<file path="src/rtl/imem_loader_if.sv">
// Byte-stream input and instruction-memory write port of the boot loader.
// The stream source and the memory side both attach through the master modport.
interface imem_loader_if #(
  parameter int unsigned data_width    = 32,
  parameter int unsigned address_width = 32
);
  logic [7:0]               in_data;
  logic                     in_valid;
  logic                     in_ready;
  logic                     mem_we;
  logic [address_width-1:0] mem_addr;
  logic [data_width-1:0]    mem_wdata;

  modport master (
    output in_data, in_valid,
    input  in_ready, mem_we, mem_addr, mem_wdata
  );

  modport slave (
    input  in_data, in_valid,
    output in_ready, mem_we, mem_addr, mem_wdata
  );
endinterface

</file>
<file path="src/rtl/imem_loader.sv">
// Boot-time instruction memory writer: assembles big-endian words from a byte
// stream (header word count, then N words) and holds the CPU until loaded.
module imem_loader #(
  parameter int unsigned data_width    = 32,
  parameter int unsigned address_width = 32,
  parameter int unsigned mem_depth     = 262144,
  parameter logic [31:0] base_address  = 32'h80020000
) (
  input  logic                     clock,
  input  logic                     reset,
  imem_loader_if.slave             bus,
  output logic [address_width-1:0] loaded_words,
  output logic                     cpu_hold,
  output logic                     done,
  output logic                     error
);

  typedef enum logic [2:0] {IDLE, HDR, DATA, WRITE, DONE, ERROR} state_t;

  state_t                   state;
  logic [1:0]               byte_count;
  logic [data_width-1:0]    sr;
  logic [31:0]              word_count;
  logic                     accept;
  logic [data_width-1:0]    word_next;
  logic [address_width-1:0] next_loaded;

  assign accept      = bus.in_valid && bus.in_ready;
  assign word_next   = {sr[data_width-9:0], bus.in_data};
  assign next_loaded = loaded_words + address_width'(1);

  // in_ready is registered, so it only goes high one cycle after IDLE->HDR.
  always_ff @(posedge clock or negedge reset) begin
    if (!reset) begin
      state         <= IDLE;
      byte_count    <= 2'd0;
      sr            <= '0;
      word_count    <= '0;
      bus.in_ready  <= 1'b0;
      bus.mem_we    <= 1'b0;
      bus.mem_addr  <= address_width'(base_address);
      bus.mem_wdata <= '0;
      loaded_words  <= '0;
      cpu_hold      <= 1'b1;
      done          <= 1'b0;
      error         <= 1'b0;
    end else begin
      case (state)
        IDLE: begin
          state      <= HDR;
          byte_count <= 2'd0;
        end

        HDR: begin
          bus.in_ready <= 1'b1;
          if (accept) begin
            sr         <= word_next;
            byte_count <= byte_count + 2'd1;
            if (byte_count == 2'd3) begin
              word_count <= word_next;
              if (word_next == '0) begin
                state        <= DONE;
                bus.in_ready <= 1'b0;
                cpu_hold     <= 1'b0;
                done         <= 1'b1;
              end else if (word_next > mem_depth) begin
                state        <= ERROR;
                bus.in_ready <= 1'b0;
                error        <= 1'b1;
              end else begin
                state <= DATA;
              end
            end
          end
        end

        DATA: begin
          if (accept) begin
            sr         <= word_next;
            byte_count <= byte_count + 2'd1;
            if (byte_count == 2'd3) begin
              state         <= WRITE;
              bus.in_ready  <= 1'b0;
              bus.mem_we    <= 1'b1;
              bus.mem_wdata <= word_next;
            end
          end
        end

        // mem_addr advances with loaded_words so it always equals base + 4*loaded_words.
        WRITE: begin
          bus.mem_we   <= 1'b0;
          loaded_words <= next_loaded;
          bus.mem_addr <= bus.mem_addr + address_width'(4);
          if (next_loaded < address_width'(word_count)) begin
            state        <= DATA;
            bus.in_ready <= 1'b1;
          end else begin
            state    <= DONE;
            cpu_hold <= 1'b0;
            done     <= 1'b1;
          end
        end

        DONE, ERROR: begin
          state <= state;
        end

        default: state <= IDLE;
      endcase
    end
  end

endmodule

</file>
<file path="src/flat_wrapper.sv">
// flat-port wrapper written by rule: the top's interface ports become plain ports
module imem_loader_flat 
#(
  parameter int unsigned data_width    = 32,
  parameter int unsigned address_width = 32,
  parameter int unsigned mem_depth     = 262144,
  parameter logic [31:0] base_address  = 32'h80020000
)
  (clock, reset, loaded_words, cpu_hold, done, error, bus_in_data, bus_in_valid, bus_in_ready, bus_mem_we, bus_mem_addr, bus_mem_wdata);
  imem_loader_if #(.data_width(data_width), .address_width(address_width)) bus_i ();
  input  logic clock;
  input  logic reset;
  output logic [address_width-1:0] loaded_words;
  output logic cpu_hold;
  output logic done;
  output logic error;
  input wire logic [$bits(bus_i.in_data)-1:0] bus_in_data;
  input wire logic [$bits(bus_i.in_valid)-1:0] bus_in_valid;
  output wire logic [$bits(bus_i.in_ready)-1:0] bus_in_ready;
  output wire logic [$bits(bus_i.mem_we)-1:0] bus_mem_we;
  output wire logic [$bits(bus_i.mem_addr)-1:0] bus_mem_addr;
  output wire logic [$bits(bus_i.mem_wdata)-1:0] bus_mem_wdata;
  assign bus_i.in_data = bus_in_data;
  assign bus_i.in_valid = bus_in_valid;
  assign bus_in_ready = bus_i.in_ready;
  assign bus_mem_we = bus_i.mem_we;
  assign bus_mem_addr = bus_i.mem_addr;
  assign bus_mem_wdata = bus_i.mem_wdata;
  imem_loader #(.data_width(data_width), .address_width(address_width), .mem_depth(mem_depth), .base_address(base_address)) u_core (.clock(clock), .reset(reset), .bus(bus_i), .loaded_words(loaded_words), .cpu_hold(cpu_hold), .done(done), .error(error));
endmodule
</file>
<file path="config.mk">
export PLATFORM = ihp-sg13g2
export DESIGN_NAME = imem_loader_flat
export DESIGN_NICKNAME = d
export VERILOG_FILES = /design/src/rtl/imem_loader_if.sv /design/src/rtl/imem_loader.sv /design/src/flat_wrapper.sv
export SDC_FILE = /design/constraint.sdc
export NUM_CORES = 1
export LEC_CHECK = 0
export ABC_CLOCK_PERIOD_IN_PS = 5730
export BUFFER_PORTS_ARGS = -buffer_cell sg13g2_buf_2
export CORE_ASPECT_RATIO = 1.4
export CORE_UTILIZATION = 63
export DETAILED_ROUTE_END_ITERATION = 6
export GPL_TIMING_DRIVEN = 0
export PLACE_DENSITY = 0.95
export REMOVE_ABC_BUFFERS = 1
export SETUP_SLACK_MARGIN = 0.1
export SLEW_MARGIN = 20
export SYNTH_ARGS = -nofsm -noshare
export SYNTH_HDL_FRONTEND = slang
export SYNTH_SLANG_ARGS = --single-unit
export TNS_END_PERCENT = 10
</file>
<file path="constraint.sdc">
create_clock -name clock -period 5.73 [get_ports clock]
set_clock_uncertainty 0.05 [all_clocks]
set_input_delay 0.8595 -clock clock [delete_from_list [all_inputs] [get_ports clock]]
set_output_delay 0.8595 -clock clock [all_outputs]
set_load 0.01 [all_outputs]
</file>
==> insert_results.sql, run 1 <==
INSERT INTO impl_metrics (metric_group, metric, value, unit) VALUES
('outcome', 'status', 'finished, violations left', ''),
('outcome', 'failing_checks', 'fanout limit', ''),
('die', 'fp.dieW', '168', 'µm'),
('synth', 'synth_mux_area_share', '10.9', '%'),
('sta', 'drv_fanout', '1', ''),
('clocking', 'cts.clk_slew.worst_paths', '0.03', 'ns'),
('critical_path', 'cp-start-kind', 'flip-flop', ''),
('clocking', 'cts.path.max_buffers', '3', ''),
('sta', 'fin_tns_setup', '0', 'ns'),
('job', 'max-cap-violations', '0', ''),
('sta', 'timing.final.ws_setup', '3.04', 'ns'),
('pwr', 'p_leak', '578', 'nW'),
('sta', 'slew_viol_final', '0', ''),
('final_layout', 'fillers', '921', ''),
('synth', 'synth_simple_gate_area_share', '18.4', '%'),
('synth', 'ys.warnings.count', '1', ''),
('grt', 'global_route_wire_length_before_repair', '51.6', 'mm'),
('final_layout', 'layout-drive-gt1-share', '16.5', '%'),
('die', 'die_boundary_height', '222', 'µm'),
('drt', 'routed_wl', '33.3', 'mm'),
('critical_path', 'cp_data_arrival_time', '2.89', 'ns'),
('drt', 'vias_per_cell', '7.26', ''),
('place', 'post-dp-hpwl', '22.6', 'mm'),
('clocking', 'cts_sinks', '160', ''),
('synth', 'yosys-top-cells-area', 'sg13g2_dfrbpq_1, sg13g2_mux2_1, sg13g2_xnor2_1, sg13g2_nand3_1, sg13g2_nand2_1', ''),
('grt', 'grt_pass1_vias', '7207', ''),
('die', 'die_area', '37400', 'µm²'),
('final_layout', 'syn2layout_area_growth', '13.6', '%'),
('sta', 'finalCritPeriodShare', '47.0', '%'),
('critical_path', 'kind_of_critical_path', 'flip-flop to flip-flop', ''),
('pwr', 'combPwrFrac', '13.1', '%'),
('synth', 'synthDistinctLibCells', '36', ''),
('pwr', 'cellInternalPower', '2.87', 'mW'),
('sta', 'grt_setup_unrepaired', 'no', ''),
('clocking', 'tritoncts', 'done', ''),
('pwr', 'ir_drop', '0.00334', 'V'),
('sta', 'worstMarginPinSlew', '0.378', 'ns'),
('place', 'io_buffers', '109', ''),
('critical_path', 'worstPathRequired', '5.93', 'ns'),
('synth', 'postSynthRegisterBits', '160', ''),
('clocking', 'clkLatencyLatePin', '0.37', 'ns'),
('final_layout', 'final-seq-area', '7840', 'µm²'),
('sta', 'layout_min_cycle_time', '2.69', 'ns'),
('synth', 'netlist_area', '15700', 'µm²'),
('die', 'core_area', '24600', 'µm²'),
('grt', 'grt_max_degree', '17', ''),
('clocking', 'cts_inserted_buffers', '49', ''),
('final_layout', 'antenna_cells_inserted', '0', ''),
('critical_path', 'r2r.worst_path.cells', '12', ''),
('grt', 'grt_util_all_layers', '12.1', '%'),
('drt', 'avg_wl_per_cell', '33.1', 'µm'),
('critical_path', 'ff2ff_setup_slack', '3.04', 'ns'),
('pwr', 'part_of_the_total_power_dissipated_in_the_clock_network', '32.7', '%'),
('worst_hold_path', 'hold_path_class', 'flip-flop to flip-flop', ''),
('clocking', 'cts.root.buffer_cell', 'sg13g2_buf_8', ''),
('final_layout', 'multi_input_area', '6770', 'µm²'),
('sta', 'max-slew-margin-rel', '84.9', '%'),
('drt', 'wirelength_metal2', '17.6', 'mm'),
('sta', 'finalHoldViolations', '0', ''),
('critical_path', 'worstSetupEndpoint', 'u_core.bus.in_ready$_DFFE_PN0P_', ''),
('synth', 'avgSynthCellArea', '18.3', 'µm²'),
('clocking', 'cts.repair.resized', '0', ''),
('clocking', 'postcts_setup_bufs', '0', ''),
('synth', 'post_synthesis_xor_xnor_area_fraction', '7.39', '%'),
('synth', 'synth_compound_area_share', '6.42', '%'),
('pwr', 'switching_fraction_of_total_power', '21.8', '%'),
('drt', 'total_via_count_after_detailed_routing', '7320', ''),
('grt', 'grt_antenna_before_repair', '0', ''),
('place', 'finalWeightedCongestion', '0.531', ''),
('die', 'nWellTaps', '0', ''),
('final_layout', 'num-nets-final', '1021', '');
worst min path at each step:
stage,from,to,cells after the start
floorplan,u_core.bus.mem_addr[31]$_DFFE_PN1P_,u_core.bus.mem_addr[31]$_DFFE_PN1P_,1
global placement,u_core.bus.mem_addr[31]$_DFFE_PN1P_,u_core.bus.mem_addr[31]$_DFFE_PN1P_,1
detailed placement,u_core.bus.mem_addr[31]$_DFFE_PN1P_,u_core.bus.mem_addr[31]$_DFFE_PN1P_,1
CTS,u_core.bus.mem_addr[31]$_DFFE_PN1P_,u_core.bus.mem_addr[31]$_DFFE_PN1P_,1
global route,u_core.error$_DFFE_PN0P_,u_core.error$_DFFE_PN0P_,1
finish,u_core.bus.mem_addr[10]$_DFFE_PN0P_,u_core.bus.mem_addr[10]$_DFFE_PN0P_,1
layout by cell type, fill, tap and decap left out, types with 3 or more instances in the layout:
| master | count |
|---|---|
| sg13g2_dfrbpq_1 | 160 |
| sg13g2_buf_2 | 109 |
| sg13g2_mux2_1 | 94 |
| sg13g2_buf_1 | 72 |
| sg13g2_xnor2_1 | 60 |
| sg13g2_nand2_1 | 50 |
| sg13g2_nand3_1 | 46 |
| sg13g2_inv_1 | 41 |
| sg13g2_nor2_1 | 41 |
| sg13g2_buf_8 | 33 |
| sg13g2_nor3_1 | 30 |
| sg13g2_o21ai_1 | 30 |
| sg13g2_nand4_1 | 27 |
| sg13g2_a21oi_1 | 25 |
| sg13g2_nand2b_1 | 23 |
| sg13g2_xor2_1 | 20 |
| sg13g2_buf_16 | 16 |
| sg13g2_a221oi_1 | 15 |
| sg13g2_a22oi_1 | 14 |
| sg13g2_nor2b_1 | 14 |
| sg13g2_nor4_1 | 14 |
| sg13g2_and4_1 | 11 |
| sg13g2_and3_1 | 11 |
| sg13g2_a21o_1 | 11 |
| sg13g2_and2_1 | 11 |
| sg13g2_or2_1 | 7 |
| sg13g2_nand3b_1 | 7 |
| sg13g2_or4_1 | 4 |
| sg13g2_nor4_2 | 3 |
cells in the mapped netlist:
| cell type | number |
|---|---|
| sg13g2_buf_2 | 19 |
| sg13g2_buf_8 | 7 |
| sg13g2_buf_4 | 10 |
| sg13g2_nand2_2 | 1 |
| sg13g2_and3_2 | 1 |
| sg13g2_buf_16 | 2 |
| sg13g2_nor3_1 | 30 |
| sg13g2_or2_1 | 7 |
| sg13g2_mux2_1 | 94 |
| sg13g2_nand4_1 | 27 |
| sg13g2_nor3_2 | 1 |
| sg13g2_dfrbpq_1 | 160 |
| sg13g2_a21oi_1 | 25 |
| sg13g2_nor2_1 | 41 |
| sg13g2_nor2_2 | 2 |
| sg13g2_or3_1 | 2 |
| sg13g2_nand2b_1 | 23 |
| sg13g2_tielo | 1 |
| sg13g2_and3_1 | 11 |
| sg13g2_and2_1 | 11 |
| sg13g2_nor4_1 | 14 |
| sg13g2_buf_1 | 42 |
| sg13g2_a21o_1 | 11 |
| sg13g2_xor2_1 | 20 |
| sg13g2_o21ai_1 | 30 |
| sg13g2_nand3_1 | 46 |
| sg13g2_a22oi_1 | 14 |
| sg13g2_nor2b_1 | 14 |
| sg13g2_inv_1 | 41 |
| sg13g2_nand2_1 | 50 |
| sg13g2_or4_1 | 4 |
| sg13g2_xnor2_1 | 60 |
| sg13g2_and4_1 | 11 |
| sg13g2_a221oi_1 | 15 |
| sg13g2_nand3b_1 | 7 |
| sg13g2_nor4_2 | 3 |
state kept, by name, summed over array words and instances (netlist names):
signal                count
u_core.bus.mem_wdata     32
u_core.loaded_words      32
u_core.word_count        32
u_core.bus.mem_addr      30
u_core.sr                24
u_core.state              3
u_core.byte_count         2
u_core.bus.in_ready       1
u_core.bus.mem_we         1
u_core.cpu_hold           1
u_core.done               1
u_core.error              1
power groups by stage:
stage / sequential, mW / combinational (mW) / clock, mW
after floorplan: 1.92 / 0.350 / 0
after global placement: 1.99 / 0.411 / 0
after detailed placement: 1.99 / 0.450 / 0
after CTS: 1.99 / 0.475 / 1.20
after global routing: 2.01 / 0.524 / 1.25
final: 1.99 / 0.482 / 1.20
logic make-up after synthesis:
| kind of cell | after synthesis |
|---|---|
| and+or+nand+nor | 306 |
| DFF | 160 |
| buffers and inverters | 121 |
| AOI/OAI and AO/OA | 95 |
| muxes | 94 |
| xor gates and xnor gates | 80 |
| other | 1 |
through the flow:
stage	hold WS (ns)	cell area [µm²]	total power, mW	util (%)
6_report	0.235	17900	3.68	72.5
2_1_floorplan	0.210	14800	2.27	-
3_3_place_gp	0.220	15800	2.40	64.3
4_1_cts	0.238	17900	3.66	72.5
3_5_place_dp	0.231	16400	2.44	66.4
5_1_grt	0.257	17900	3.78	72.5
layout make-up:
type	instances	share of cell area, %
Timing Repair Buffer	181	8.46
Clock buffer	49	8.42
Tie cell	2	0.0813
Sequential cell	160	43.9
Multi-Input combinational cell	575	37.9
Inverter	41	1.25
layer usage:
metal	vias up	GRT usage (%)	part of all wire, %
Metal5	-	0	0.18
Metal4	18	1.90	10
Metal3	485	15.5	37
Metal2	3410	33.4	53
Metal1	3407	-	-
worst max-delay path: stages (launching register included):
cell             delay (ns)
sg13g2_dfrbpq_1        0.20
sg13g2_buf_1           0.17
sg13g2_and4_1          0.30
sg13g2_nand4_1         0.26
sg13g2_buf_1           0.22
sg13g2_or2_1           0.20
sg13g2_xnor2_1         0.12
sg13g2_mux2_1          0.14
sg13g2_nor4_1          0.24
sg13g2_and3_1          0.23
sg13g2_nand4_1         0.20
sg13g2_and4_1          0.16
sg13g2_a21o_1          0.10
Power figures use the tool's default switching activity.
==> run 2, diff against run 1 <==
--- a/config.mk
+++ b/config.mk
@@ -5,13 +5,13 @@
 export SDC_FILE = /design/constraint.sdc
 export NUM_CORES = 1
 export LEC_CHECK = 0
-export ABC_CLOCK_PERIOD_IN_PS = 5730
+export ABC_CLOCK_PERIOD_IN_PS = 2240
 export BUFFER_PORTS_ARGS = -buffer_cell sg13g2_buf_2
 export CORE_ASPECT_RATIO = 1.4
-export CORE_UTILIZATION = 63
+export CORE_UTILIZATION = 53
 export DETAILED_ROUTE_END_ITERATION = 6
 export GPL_TIMING_DRIVEN = 0
-export PLACE_DENSITY = 0.95
+export PLACE_DENSITY = 0.87
 export REMOVE_ABC_BUFFERS = 1
 export SETUP_SLACK_MARGIN = 0.1
 export SLEW_MARGIN = 20
==> constraint.sdc (replaced) <==
create_clock -name clock -period 2.24 [get_ports clock]
set_clock_uncertainty 0.05 [all_clocks]
set_input_delay 0.336 -clock clock [delete_from_list [all_inputs] [get_ports clock]]
set_output_delay 0.336 -clock clock [all_outputs]
set_load 0.01 [all_outputs]
==> insert_results.sql, run 2 (same netlist as run 1, synthesis figures left out) <==
INSERT INTO impl_metrics (metric_group, metric, value, unit) VALUES
('drt', 'vias_per_cell', '6.80', ''),
('critical_path', 'cp-start-kind', 'flip-flop', ''),
('critical_path', 'cp_data_arrival_time', '2.38', 'ns'),
('place', 'dpl.cell_count', '960', ''),
('final_layout', 'final_common_cell', 'sg13g2_dfrbpq_1', ''),
('drt', 'drc_errors', '0', ''),
('pwr', 'reg_power_share', '54.1', '%'),
('clocking', 'clkLatencyLatePin', '0.37', 'ns'),
('grt', 'grt_util_all_layers', '9.74', '%'),
('critical_path', 'critical_path.slowest_cell', 'sg13g2_and3_2', ''),
('worst_hold_path', 'worstHoldEndpoint', 'u_core.sr[6]$_DFFE_PN0P_', ''),
('die', 'core_area', '29000', 'µm²'),
('clocking', 'cts.clk_slew.worst_paths', '0.03', 'ns'),
('grt', 'grt-ovfl-total', '0', ''),
('clocking', 'cts_inserted_buffers', '49', ''),
('sta', 'worstMarginPinSlew', '0.317', 'ns'),
('sta', 'maxClockFrequency', '458', 'MHz'),
('drt', 'routed_wl', '31.9', 'mm'),
('worst_hold_path', 'hold_path_class', 'primary input to flip-flop', ''),
('sta', 'finalHoldViolations', '0', ''),
('critical_path', 'worstPathRequired', '2.44', 'ns'),
('pwr', 'power.density_cell_area', '507', 'nW/µm²'),
('critical_path', 'r2r.worst_path.cells', '13', ''),
('die', 'design.portCount', '112', ''),
('die', 'starting_density', '54.1', '%'),
('grt', 'grt_pass1_vias', '6872', ''),
('critical_path', 'crit_path_max_fanout', '6', ''),
('drt', 'detailroute.wirelength.metal4', '2.21', 'mm'),
('die', 'fp.dieW', '181', 'µm'),
('pwr', 'cellInternalPower', '7.38', 'mW'),
('pwr', 'p_switching', '1.99', 'mW'),
('die', 'nWellTaps', '0', ''),
('sta', 'layout_min_cycle_time', '2.19', 'ns'),
('critical_path', 'ff_to_ff_start', 'u_core.loaded_words[9]$_DFFE_PN0P_', ''),
('sta', 'grt_setup_unrepaired', 'yes', ''),
('final_layout', 'fillers', '1273', ''),
('critical_path', 'crit_path_cell_trace', 'buf_8 -> and4_2 -> nand4_1 -> buf_2 -> buf_8 -> or2_1 -> xnor2_1 -> mux2_1 -> nor4_2 -> and3_2 -> nand4_1 -> and4_1 -> a21o_1', ''),
('sta', 'max-slew-margin-rel', '87.4', '%'),
('sta', 'slew_viol_final', '0', ''),
('clocking', 'cts_sinks', '160', ''),
('job', 'max-cap-violations', '0', ''),
('final_layout', 'num-nets-final', '1061', ''),
('die', 'die_area', '43100', 'µm²'),
('place', 'finalWeightedCongestion', '0.519', ''),
('drt', 'wirelength_metal2', '17.3', 'mm'),
('final_layout', 'antenna_cells_inserted', '0', ''),
('outcome', 'failing_checks', 'fanout limit', ''),
('worst_hold_path', 'hold_sp', 'bus_in_data[6]', ''),
('drt', 'drt_pass1_iterations', '5', ''),
('final_layout', 'largestRegisters', 'u_core.bus.mem_wdata x32, u_core.loaded_words x32, u_core.word_count x32', ''),
('place', 'post-dp-hpwl', '22.2', 'mm'),
('outcome', 'status', 'finished, violations left', ''),
('grt', 'grt_max_degree', '17', ''),
('critical_path', 'ff2ff_setup_slack', '0.05', 'ns'),
('grt', 'grt_antenna_before_repair', '0', ''),
('drt', 'drt_iter0_drc', '679', ''),
('clocking', 'tritoncts', 'done', ''),
('critical_path', 'worst_r2r_endpoint', 'u_core.bus.in_ready$_DFFE_PN0P_', ''),
('drt', 'top_signal_layer_used', 'Metal5', ''),
('drt', 'avg_wl_per_cell', '30.5', 'µm'),
('sta', 'finalCritPeriodShare', '97.6', '%'),
('pwr', 'ir_drop', '0.00648', 'V'),
('drt', 'total_via_count_after_detailed_routing', '7126', ''),
('critical_path', 'cp-end-kind', 'flip-flop', ''),
('final_layout', 'syn2layout_area_growth', '17.7', '%'),
('drt', 'final_antenna_net_count', '0', ''),
('worst_hold_path', 'hold_depth', '2', ''),
('clocking', 'cts.root.buffer_cell', 'sg13g2_buf_8', ''),
('clocking', 'ctsHtreeMaxLevel', '5', ''),
('place', 'io_buffers', '109', ''),
('final_layout', 'layout_common_cells', 'sg13g2_dfrbpq_1, sg13g2_buf_2, sg13g2_mux2_1', ''),
('pwr', 'switching_fraction_of_total_power', '21.2', '%'),
('die', 'placementRows', '53', ''),
('pwr', 'part_of_the_total_power_dissipated_in_the_clock_network', '32.6', '%'),
('die', 'die_boundary_height', '239', 'µm'),
('critical_path', 'cpLargestDelayFamily', 'simple AND/OR/NAND/NOR gates', ''),
('sta', 'timing.final.setup_violations', '0', ''),
('final_layout', 'layoutNonFillerInstCount', '1048', ''),
('final_layout', 'finish.utilization', '63.7', '%'),
('critical_path', 'cpPeakStageDelay', '0.21', 'ns'),
('critical_path', 'kind_of_critical_path', 'flip-flop to flip-flop', ''),
('critical_path', 'worst-path-buf-inv', '3', ''),
('sta', 'drv_fanout', '1', ''),
('final_layout', 'layout-drive-gt1-share', '21.3', '%'),
('pwr', 'combPwrFrac', '13.3', '%'),
('clocking', 'cts.path.max_buffers', '3', ''),
('drt', 'detailroute.wirelength.metal3', '12.4', 'mm'),
('grt', 'global_route_wire_length_before_repair', '49.0', 'mm'),
('pwr', 'p_leak', '820', 'nW'),
('clocking', 'number_of_hold_repair_buffers_added_at_the_cts_stage', '0', '');
-- run 2: cell types whose count changed in the layout (fill, tap and decap cells not counted), moves of 9 or more --
cell,before,now
sg13g2_buf_1,72,83
sg13g2_buf_2,109,118
sg13g2_buf_4,0,10
sg13g2_buf_8,33,43
sg13g2_dfrbpq_1,160,145
sg13g2_dfrbpq_2,0,15
-- run 2: power by group through the flow --
stage,registers (mW),logic (mW),clock network [mW]
global placement,5.10,1.06,0
global route,5.13,1.35,3.20
finish,5.07,1.24,3.06
CTS,5.06,1.20,3.07
floorplan,4.91,0.896,0
detailed placement,5.08,1.14,0
-- run 2: area by class of cell --
type | count | area, µm² | area share (%)
flip-flops and latches | 160 | 7870 | 42.5
multi-input cells | 575 | 6840 | 37.0
repair buffers | 221 | 2050 | 11.1
clock buffers | 49 | 1500 | 8.13
inverters | 41 | 223 | 1.21
tie cells | 2 | 14.5 | 0.0785
-- run 2: stage by stage --
| stage | TNS [ns] | hold WS (ns) | power (mW) | area, µm² | setup WS (ns) |
|---|---|---|---|---|---|
| after global placement | -90.19 | 0.220 | 6.15 | 15800 | -1.28 |
| after floorplan | -12.56 | 0.210 | 5.81 | 14800 | -0.387 |
| after detailed placement | -1.86 | 0.229 | 6.22 | 16400 | -0.411 |
| after CTS | 0 | 0.125 | 9.33 | 18200 | 0.0613 |
| after global routing | -0.101 | 0.121 | 9.67 | 18500 | -0.0335 |
| final | 0 | 0.140 | 9.37 | 18500 | 0.0548 |
-- run 2: repair_timing --
action	CTS	global route
pin swaps	17	30
resized for setup	38	35
hold endpoints to repair	0	0
setup buffers	21	18
endpoints found under the setup margin	14	16
cloned	0	0
-- run 2: how the worst max path moves through the flow --
stage / slack (ns) / cells after the start / startpoint / endpoint
after detailed placement: -0.41 / 13 / u_core.loaded_words[1]$_DFFE_PN0P_ / u_core.bus.in_ready$_DFFE_PN0P_
final: 0.05 / 13 / u_core.loaded_words[9]$_DFFE_PN0P_ / u_core.bus.in_ready$_DFFE_PN0P_
after CTS: 0.06 / 14 / u_core.loaded_words[1]$_DFFE_PN0P_ / u_core.bus.in_ready$_DFFE_PN0P_
after global routing: -0.03 / 13 / u_core.loaded_words[1]$_DFFE_PN0P_ / u_core.bus.in_ready$_DFFE_PN0P_
after global placement: -1.28 / 5 / bus_in_valid / u_core.bus.mem_wdata[9]$_DFFE_PN0P_
after floorplan: -0.39 / 4 / bus_in_valid / u_core.bus.mem_wdata[0]$_DFFE_PN0P_
-- run 2: worst reg2reg max path, stage delays in order, from the launching register on --
cell and delay (ns):
sg13g2_dfrbpq_2 0.19, sg13g2_buf_8 0.07, sg13g2_and4_2 0.19, sg13g2_nand4_1 0.13
sg13g2_buf_2 0.13, sg13g2_buf_8 0.09, sg13g2_or2_1 0.12, sg13g2_xnor2_1 0.10
sg13g2_mux2_1 0.15, sg13g2_nor4_2 0.18, sg13g2_and3_2 0.21, sg13g2_nand4_1 0.20
sg13g2_and4_1 0.14, sg13g2_a21o_1 0.10
-- run 2: per-layer routing --
| layer | GRT usage [%] | up-vias |
|---|---|---|
| Metal1 | - | 3482 |
| Metal3 | 13.2 | 311 |
| Metal5 | 0 | - |
| Metal2 | 26.5 | 3324 |
| Metal4 | 0.859 | 9 |
==> run 3, diff against run 2 <==
--- a/config.mk
+++ b/config.mk
@@ -5,13 +5,14 @@
 export SDC_FILE = /design/constraint.sdc
 export NUM_CORES = 1
 export LEC_CHECK = 0
+export ABC_AREA = 1
 export ABC_CLOCK_PERIOD_IN_PS = 2240
 export BUFFER_PORTS_ARGS = -buffer_cell sg13g2_buf_2
 export CORE_ASPECT_RATIO = 1.4
-export CORE_UTILIZATION = 53
+export CORE_UTILIZATION = 52
 export DETAILED_ROUTE_END_ITERATION = 6
 export GPL_TIMING_DRIVEN = 0
-export PLACE_DENSITY = 0.87
+export PLACE_DENSITY = 0.88
 export REMOVE_ABC_BUFFERS = 1
 export SETUP_SLACK_MARGIN = 0.1
 export SLEW_MARGIN = 20
==> insert_results.sql, run 3 <==
INSERT INTO impl_metrics (metric_group, metric, value, unit) VALUES
('clocking', 'clkLatencyLatePin', '0.37', 'ns'),
('die', 'die_boundary_height', '226', 'µm'),
('place', 'finalWeightedCongestion', '0.494', ''),
('clocking', 'tritoncts', 'done', ''),
('critical_path', 'worst-path-buf-inv', '38', ''),
('final_layout', 'layout_common_cells', 'sg13g2_dfrbpq_1, sg13g2_buf_1, sg13g2_nand2_1', ''),
('sta', 'timing.final.setup_violations', '78', ''),
('outcome', 'failing_checks', 'fanout limit, setup timing', ''),
('critical_path', 'r2r.worst_path.cells', '42', ''),
('worst_hold_path', 'hold_sp', 'bus_in_data[5]', ''),
('grt', 'grt_util_all_layers', '10.2', '%'),
('grt', 'grt_antenna_before_repair', '0', ''),
('final_layout', 'layout-drive-gt1-share', '24.9', '%'),
('synth', 'synthDistinctLibCells', '28', ''),
('sta', 'timing.final.ws_setup', '-1.01', 'ns'),
('place', 'post_dp_cell_area', '14900', 'µm²'),
('drt', 'avg_wl_per_cell', '25.9', 'µm'),
('final_layout', 'largestRegisters', 'u_core.bus.mem_wdata x32, u_core.loaded_words x32, u_core.word_count x32', ''),
('clocking', 'cts.path.max_buffers', '3', ''),
('worst_hold_path', 'hold_path_class', 'primary input to flip-flop', ''),
('die', 'die_area', '38800', 'µm²'),
('sta', 'worstMarginPinSlew', '0.306', 'ns'),
('synth', 'most_instantiated_cells_after_synthesis', 'sg13g2_nand2_1, sg13g2_dfrbpq_1, sg13g2_nor2_1, sg13g2_inv_1, sg13g2_o21ai_1', ''),
('synth', 'netlist_area', '13600', 'µm²'),
('critical_path', 'cpLargestDelayFamily', 'buffers and inverters', ''),
('grt', 'grt_max_degree', '17', ''),
('sta', 'grt_setup_unrepaired', 'yes', ''),
('synth', 'avgSynthCellArea', '16.4', 'µm²'),
('drt', 'total_via_count_after_detailed_routing', '6950', ''),
('worst_hold_path', 'hold_depth', '3', ''),
('sta', 'layout_min_cycle_time', '3.25', 'ns'),
('pwr', 'ir_drop', '0.00607', 'V'),
('synth', 'syn-instance-count', '831', ''),
('die', 'core_area', '25800', 'µm²'),
('critical_path', 'critical_path.slowest_cell', 'sg13g2_dfrbpq_2', ''),
('grt', 'global_route_wire_length_before_repair', '45.6', 'mm'),
('clocking', 'cts_sinks', '160', ''),
('clocking', 'cts.root.buffer_cell', 'sg13g2_buf_8', ''),
('die', 'nWellTaps', '0', ''),
('clocking', 'cts_inserted_buffers', '49', ''),
('synth', 'yosysSeqAreaShare', '57.7', '%'),
('die', 'design.portCount', '112', ''),
('drt', 'drc_errors', '0', ''),
('pwr', 'totalPowerFinal', '6.96', 'mW'),
('place', 'detailedPlace.worstSlack', '-1.10', 'ns'),
('critical_path', 'critical_path.most_common_cell', 'sg13g2_buf_1', ''),
('drt', 'drt_pass1_iterations', '5', ''),
('sta', 'maxClockFrequency', '308', 'MHz'),
('sta', 'slew_viol_final', '0', ''),
('pwr', 'power.density_cell_area', '395', 'nW/µm²'),
('critical_path', 'kind_of_critical_path', 'flip-flop to flip-flop', ''),
('place', 'post-dp-hpwl', '19.9', 'mm'),
('sta', 'drv_fanout', '1', ''),
('synth', 'ys.warnings.count', '1', ''),
('worst_hold_path', 'worstHoldEndpoint', 'u_core.word_count[5]$_DFFE_PN0P_', ''),
('pwr', 'p_leak', '640', 'nW'),
('synth', 'synth_area_leader_cell', 'sg13g2_dfrbpq_1', ''),
('sta', 'hold_ws', '0.112', 'ns'),
('outcome', 'status', 'finished, violations left', ''),
('final_layout', 'num-nets-final', '1173', ''),
('die', 'placementRows', '50', ''),
('final_layout', 'final_common_cell', 'sg13g2_dfrbpq_1', ''),
('grt', 'grt-ovfl-total', '0', ''),
('critical_path', 'critical_path.startpoint', 'u_core.state[1]$_DFFE_PN0P_', ''),
('final_layout', 'antenna_cells_inserted', '0', ''),
('critical_path', 'ff_to_ff_start', 'u_core.state[1]$_DFFE_PN0P_', ''),
('clocking', 'ctsHtreeMaxLevel', '5', ''),
('drt', 'drt_iter0_drc', '497', ''),
('sta', 'max-slew-margin-rel', '87.8', '%'),
('final_layout', 'syn2layout_area_growth', '29.8', '%'),
('synth', 'yosysMostFrequentCell', 'sg13g2_nand2_1', ''),
('sta', 'finalCritPeriodShare', '145', '%'),
('critical_path', 'worst_r2r_endpoint', 'u_core.bus.mem_addr[3]$_DFFE_PN0P_', ''),
('final_layout', 'layoutNonFillerInstCount', '1160', ''),
('synth', 'synthFlopType', 'sg13g2_dfrbpq_1', ''),
('synth', 'post-synth-top-area-fraction', '57.7', '%'),
('synth', 'postSynthRegisterBits', '160', ''),
('final_layout', 'final_cell_area', '17600', 'µm²'),
('drt', 'final_antenna_net_count', '0', ''),
('critical_path', 'crit_path_max_fanout', '2', ''),
('synth', 'yosys-top-cells-area', 'sg13g2_dfrbpq_1, sg13g2_nand2_1, sg13g2_o21ai_1, sg13g2_a21oi_1, sg13g2_nor2_1', ''),
('clocking', 'cts.clk_slew.worst_paths', '0.03', 'ns'),
('die', 'fp.dieW', '172', 'µm'),
('place', 'io_buffers', '109', ''),
('critical_path', 'cp-start-kind', 'flip-flop', ''),
('sta', 'finalHoldViolations', '0', ''),
('critical_path', 'cp-end-kind', 'flip-flop', ''),
('critical_path', 'worstPathRequired', '2.43', 'ns'),
('place', 'dpl.cell_count', '980', ''),
('grt', 'grt_pass1_vias', '6819', ''),
('drt', 'vias_per_cell', '5.99', ''),
('critical_path', 'cpPeakStageDelay', '0.20', 'ns'),
('job', 'max-cap-violations', '0', ''),
('critical_path', 'ff2ff_setup_slack', '-1.01', 'ns'),
('critical_path', 'cp_data_arrival_time', '3.44', 'ns'),
('drt', 'routed_wl', '30.1', 'mm'),
('die', 'starting_density', '52.8', '%');
## run 3: cell types whose count changed after synthesis, moves of 18 or more
| cell | change |
|---|---|
| sg13g2_nand4_1 | -20 |
| sg13g2_nand2_1 | +111 |
| sg13g2_buf_2 | -19 |
| sg13g2_nor2_1 | +43 |
| sg13g2_nand3_1 | -18 |
| sg13g2_xnor2_1 | -36 |
| sg13g2_inv_1 | +36 |
| sg13g2_a21oi_1 | +46 |
| sg13g2_o21ai_1 | +42 |
| sg13g2_nor3_1 | -21 |
| sg13g2_mux2_1 | -88 |
## run 3: worst max path at each step
stage / depth (start not counted) / end / slack (ns)
finish: 42 / u_core.bus.mem_addr[3]$_DFFE_PN0P_ / -1.01
global route: 41 / u_core.bus.mem_addr[4]$_DFFE_PN0P_ / -1.17
CTS: 41 / u_core.bus.mem_addr[4]$_DFFE_PN0P_ / -0.55
detailed placement: 25 / u_core.bus.in_ready$_DFFE_PN0P_ / -1.10
global placement: 9 / u_core.done$_DFFE_PN0P_ / -1.12
floorplan: 31 / u_core.bus.mem_addr[31]$_DFFE_PN1P_ / -0.57
## run 3: final cells by class
class,count,area [µm²]
Inverter,81,463
Multi-Input combinational cell,561,5230
Sequential cell,160,7850
Timing Repair Buffer,307,2580
Clock buffer,49,1500
Fill cell,1177,8120
Tie cell,2,14.5
## run 3: kinds of logic (layout without fill, tap and decap cells)
kind of cell,Yosys count,in the layout,synth area share (%)
DFF,160,160,57.7
other,1,2,0.0534
buffers and inverters,109,437,4.82
xor gates and xnor gates,45,45,4.81
AOI/OAI and AO/OA,151,151,10.2
muxes,6,6,0.801
and+or+nand+nor,359,359,21.6
## run 3: worst min-delay path: stages
cell and delay [ns]:
sg13g2_buf_2 0.07, sg13g2_nand2_1 0.04, sg13g2_o21ai_1 0.04
## run 3: repair_timing
item | 4_1_cts | 5_1_grt
hold endpoints to repair | 0 | 0
hold buffers | 0 | 0
resized for setup | 61 | 36
setup endpoints to repair | 34 | 93
setup buffers | 101 | 30
pin swaps | 14 | 24
## run 3: per-stage QoR
stage,setup TNS (ns),utilization [%]
finish,-45.69,68.5
global route,-55.91,68.5
CTS,-14.75,67.2
detailed placement,-15.76,57.7
global placement,-95.33,55.8
floorplan,-6.65,-
## run 3: where the power goes
part / internal [mW] / total [mW] / switching [mW]
registers: 3.83 / 3.83 / 0
logic: 0.0123 / 0.0622 / 0.0498
clock network: 2.12 / 3.07 / 0.952
total: 5.96 / 6.96 / 1.00
## run 3: per-layer routing
layer	global-route usage (%)	share of wire (%)	wire length [µm]	vias up
Metal1	-	-	-	3474
Metal5	0	0	0	-
Metal3	14.4	39	11600	291
Metal4	0.783	6.4	1930	0
Metal2	26.7	55	16500	3185
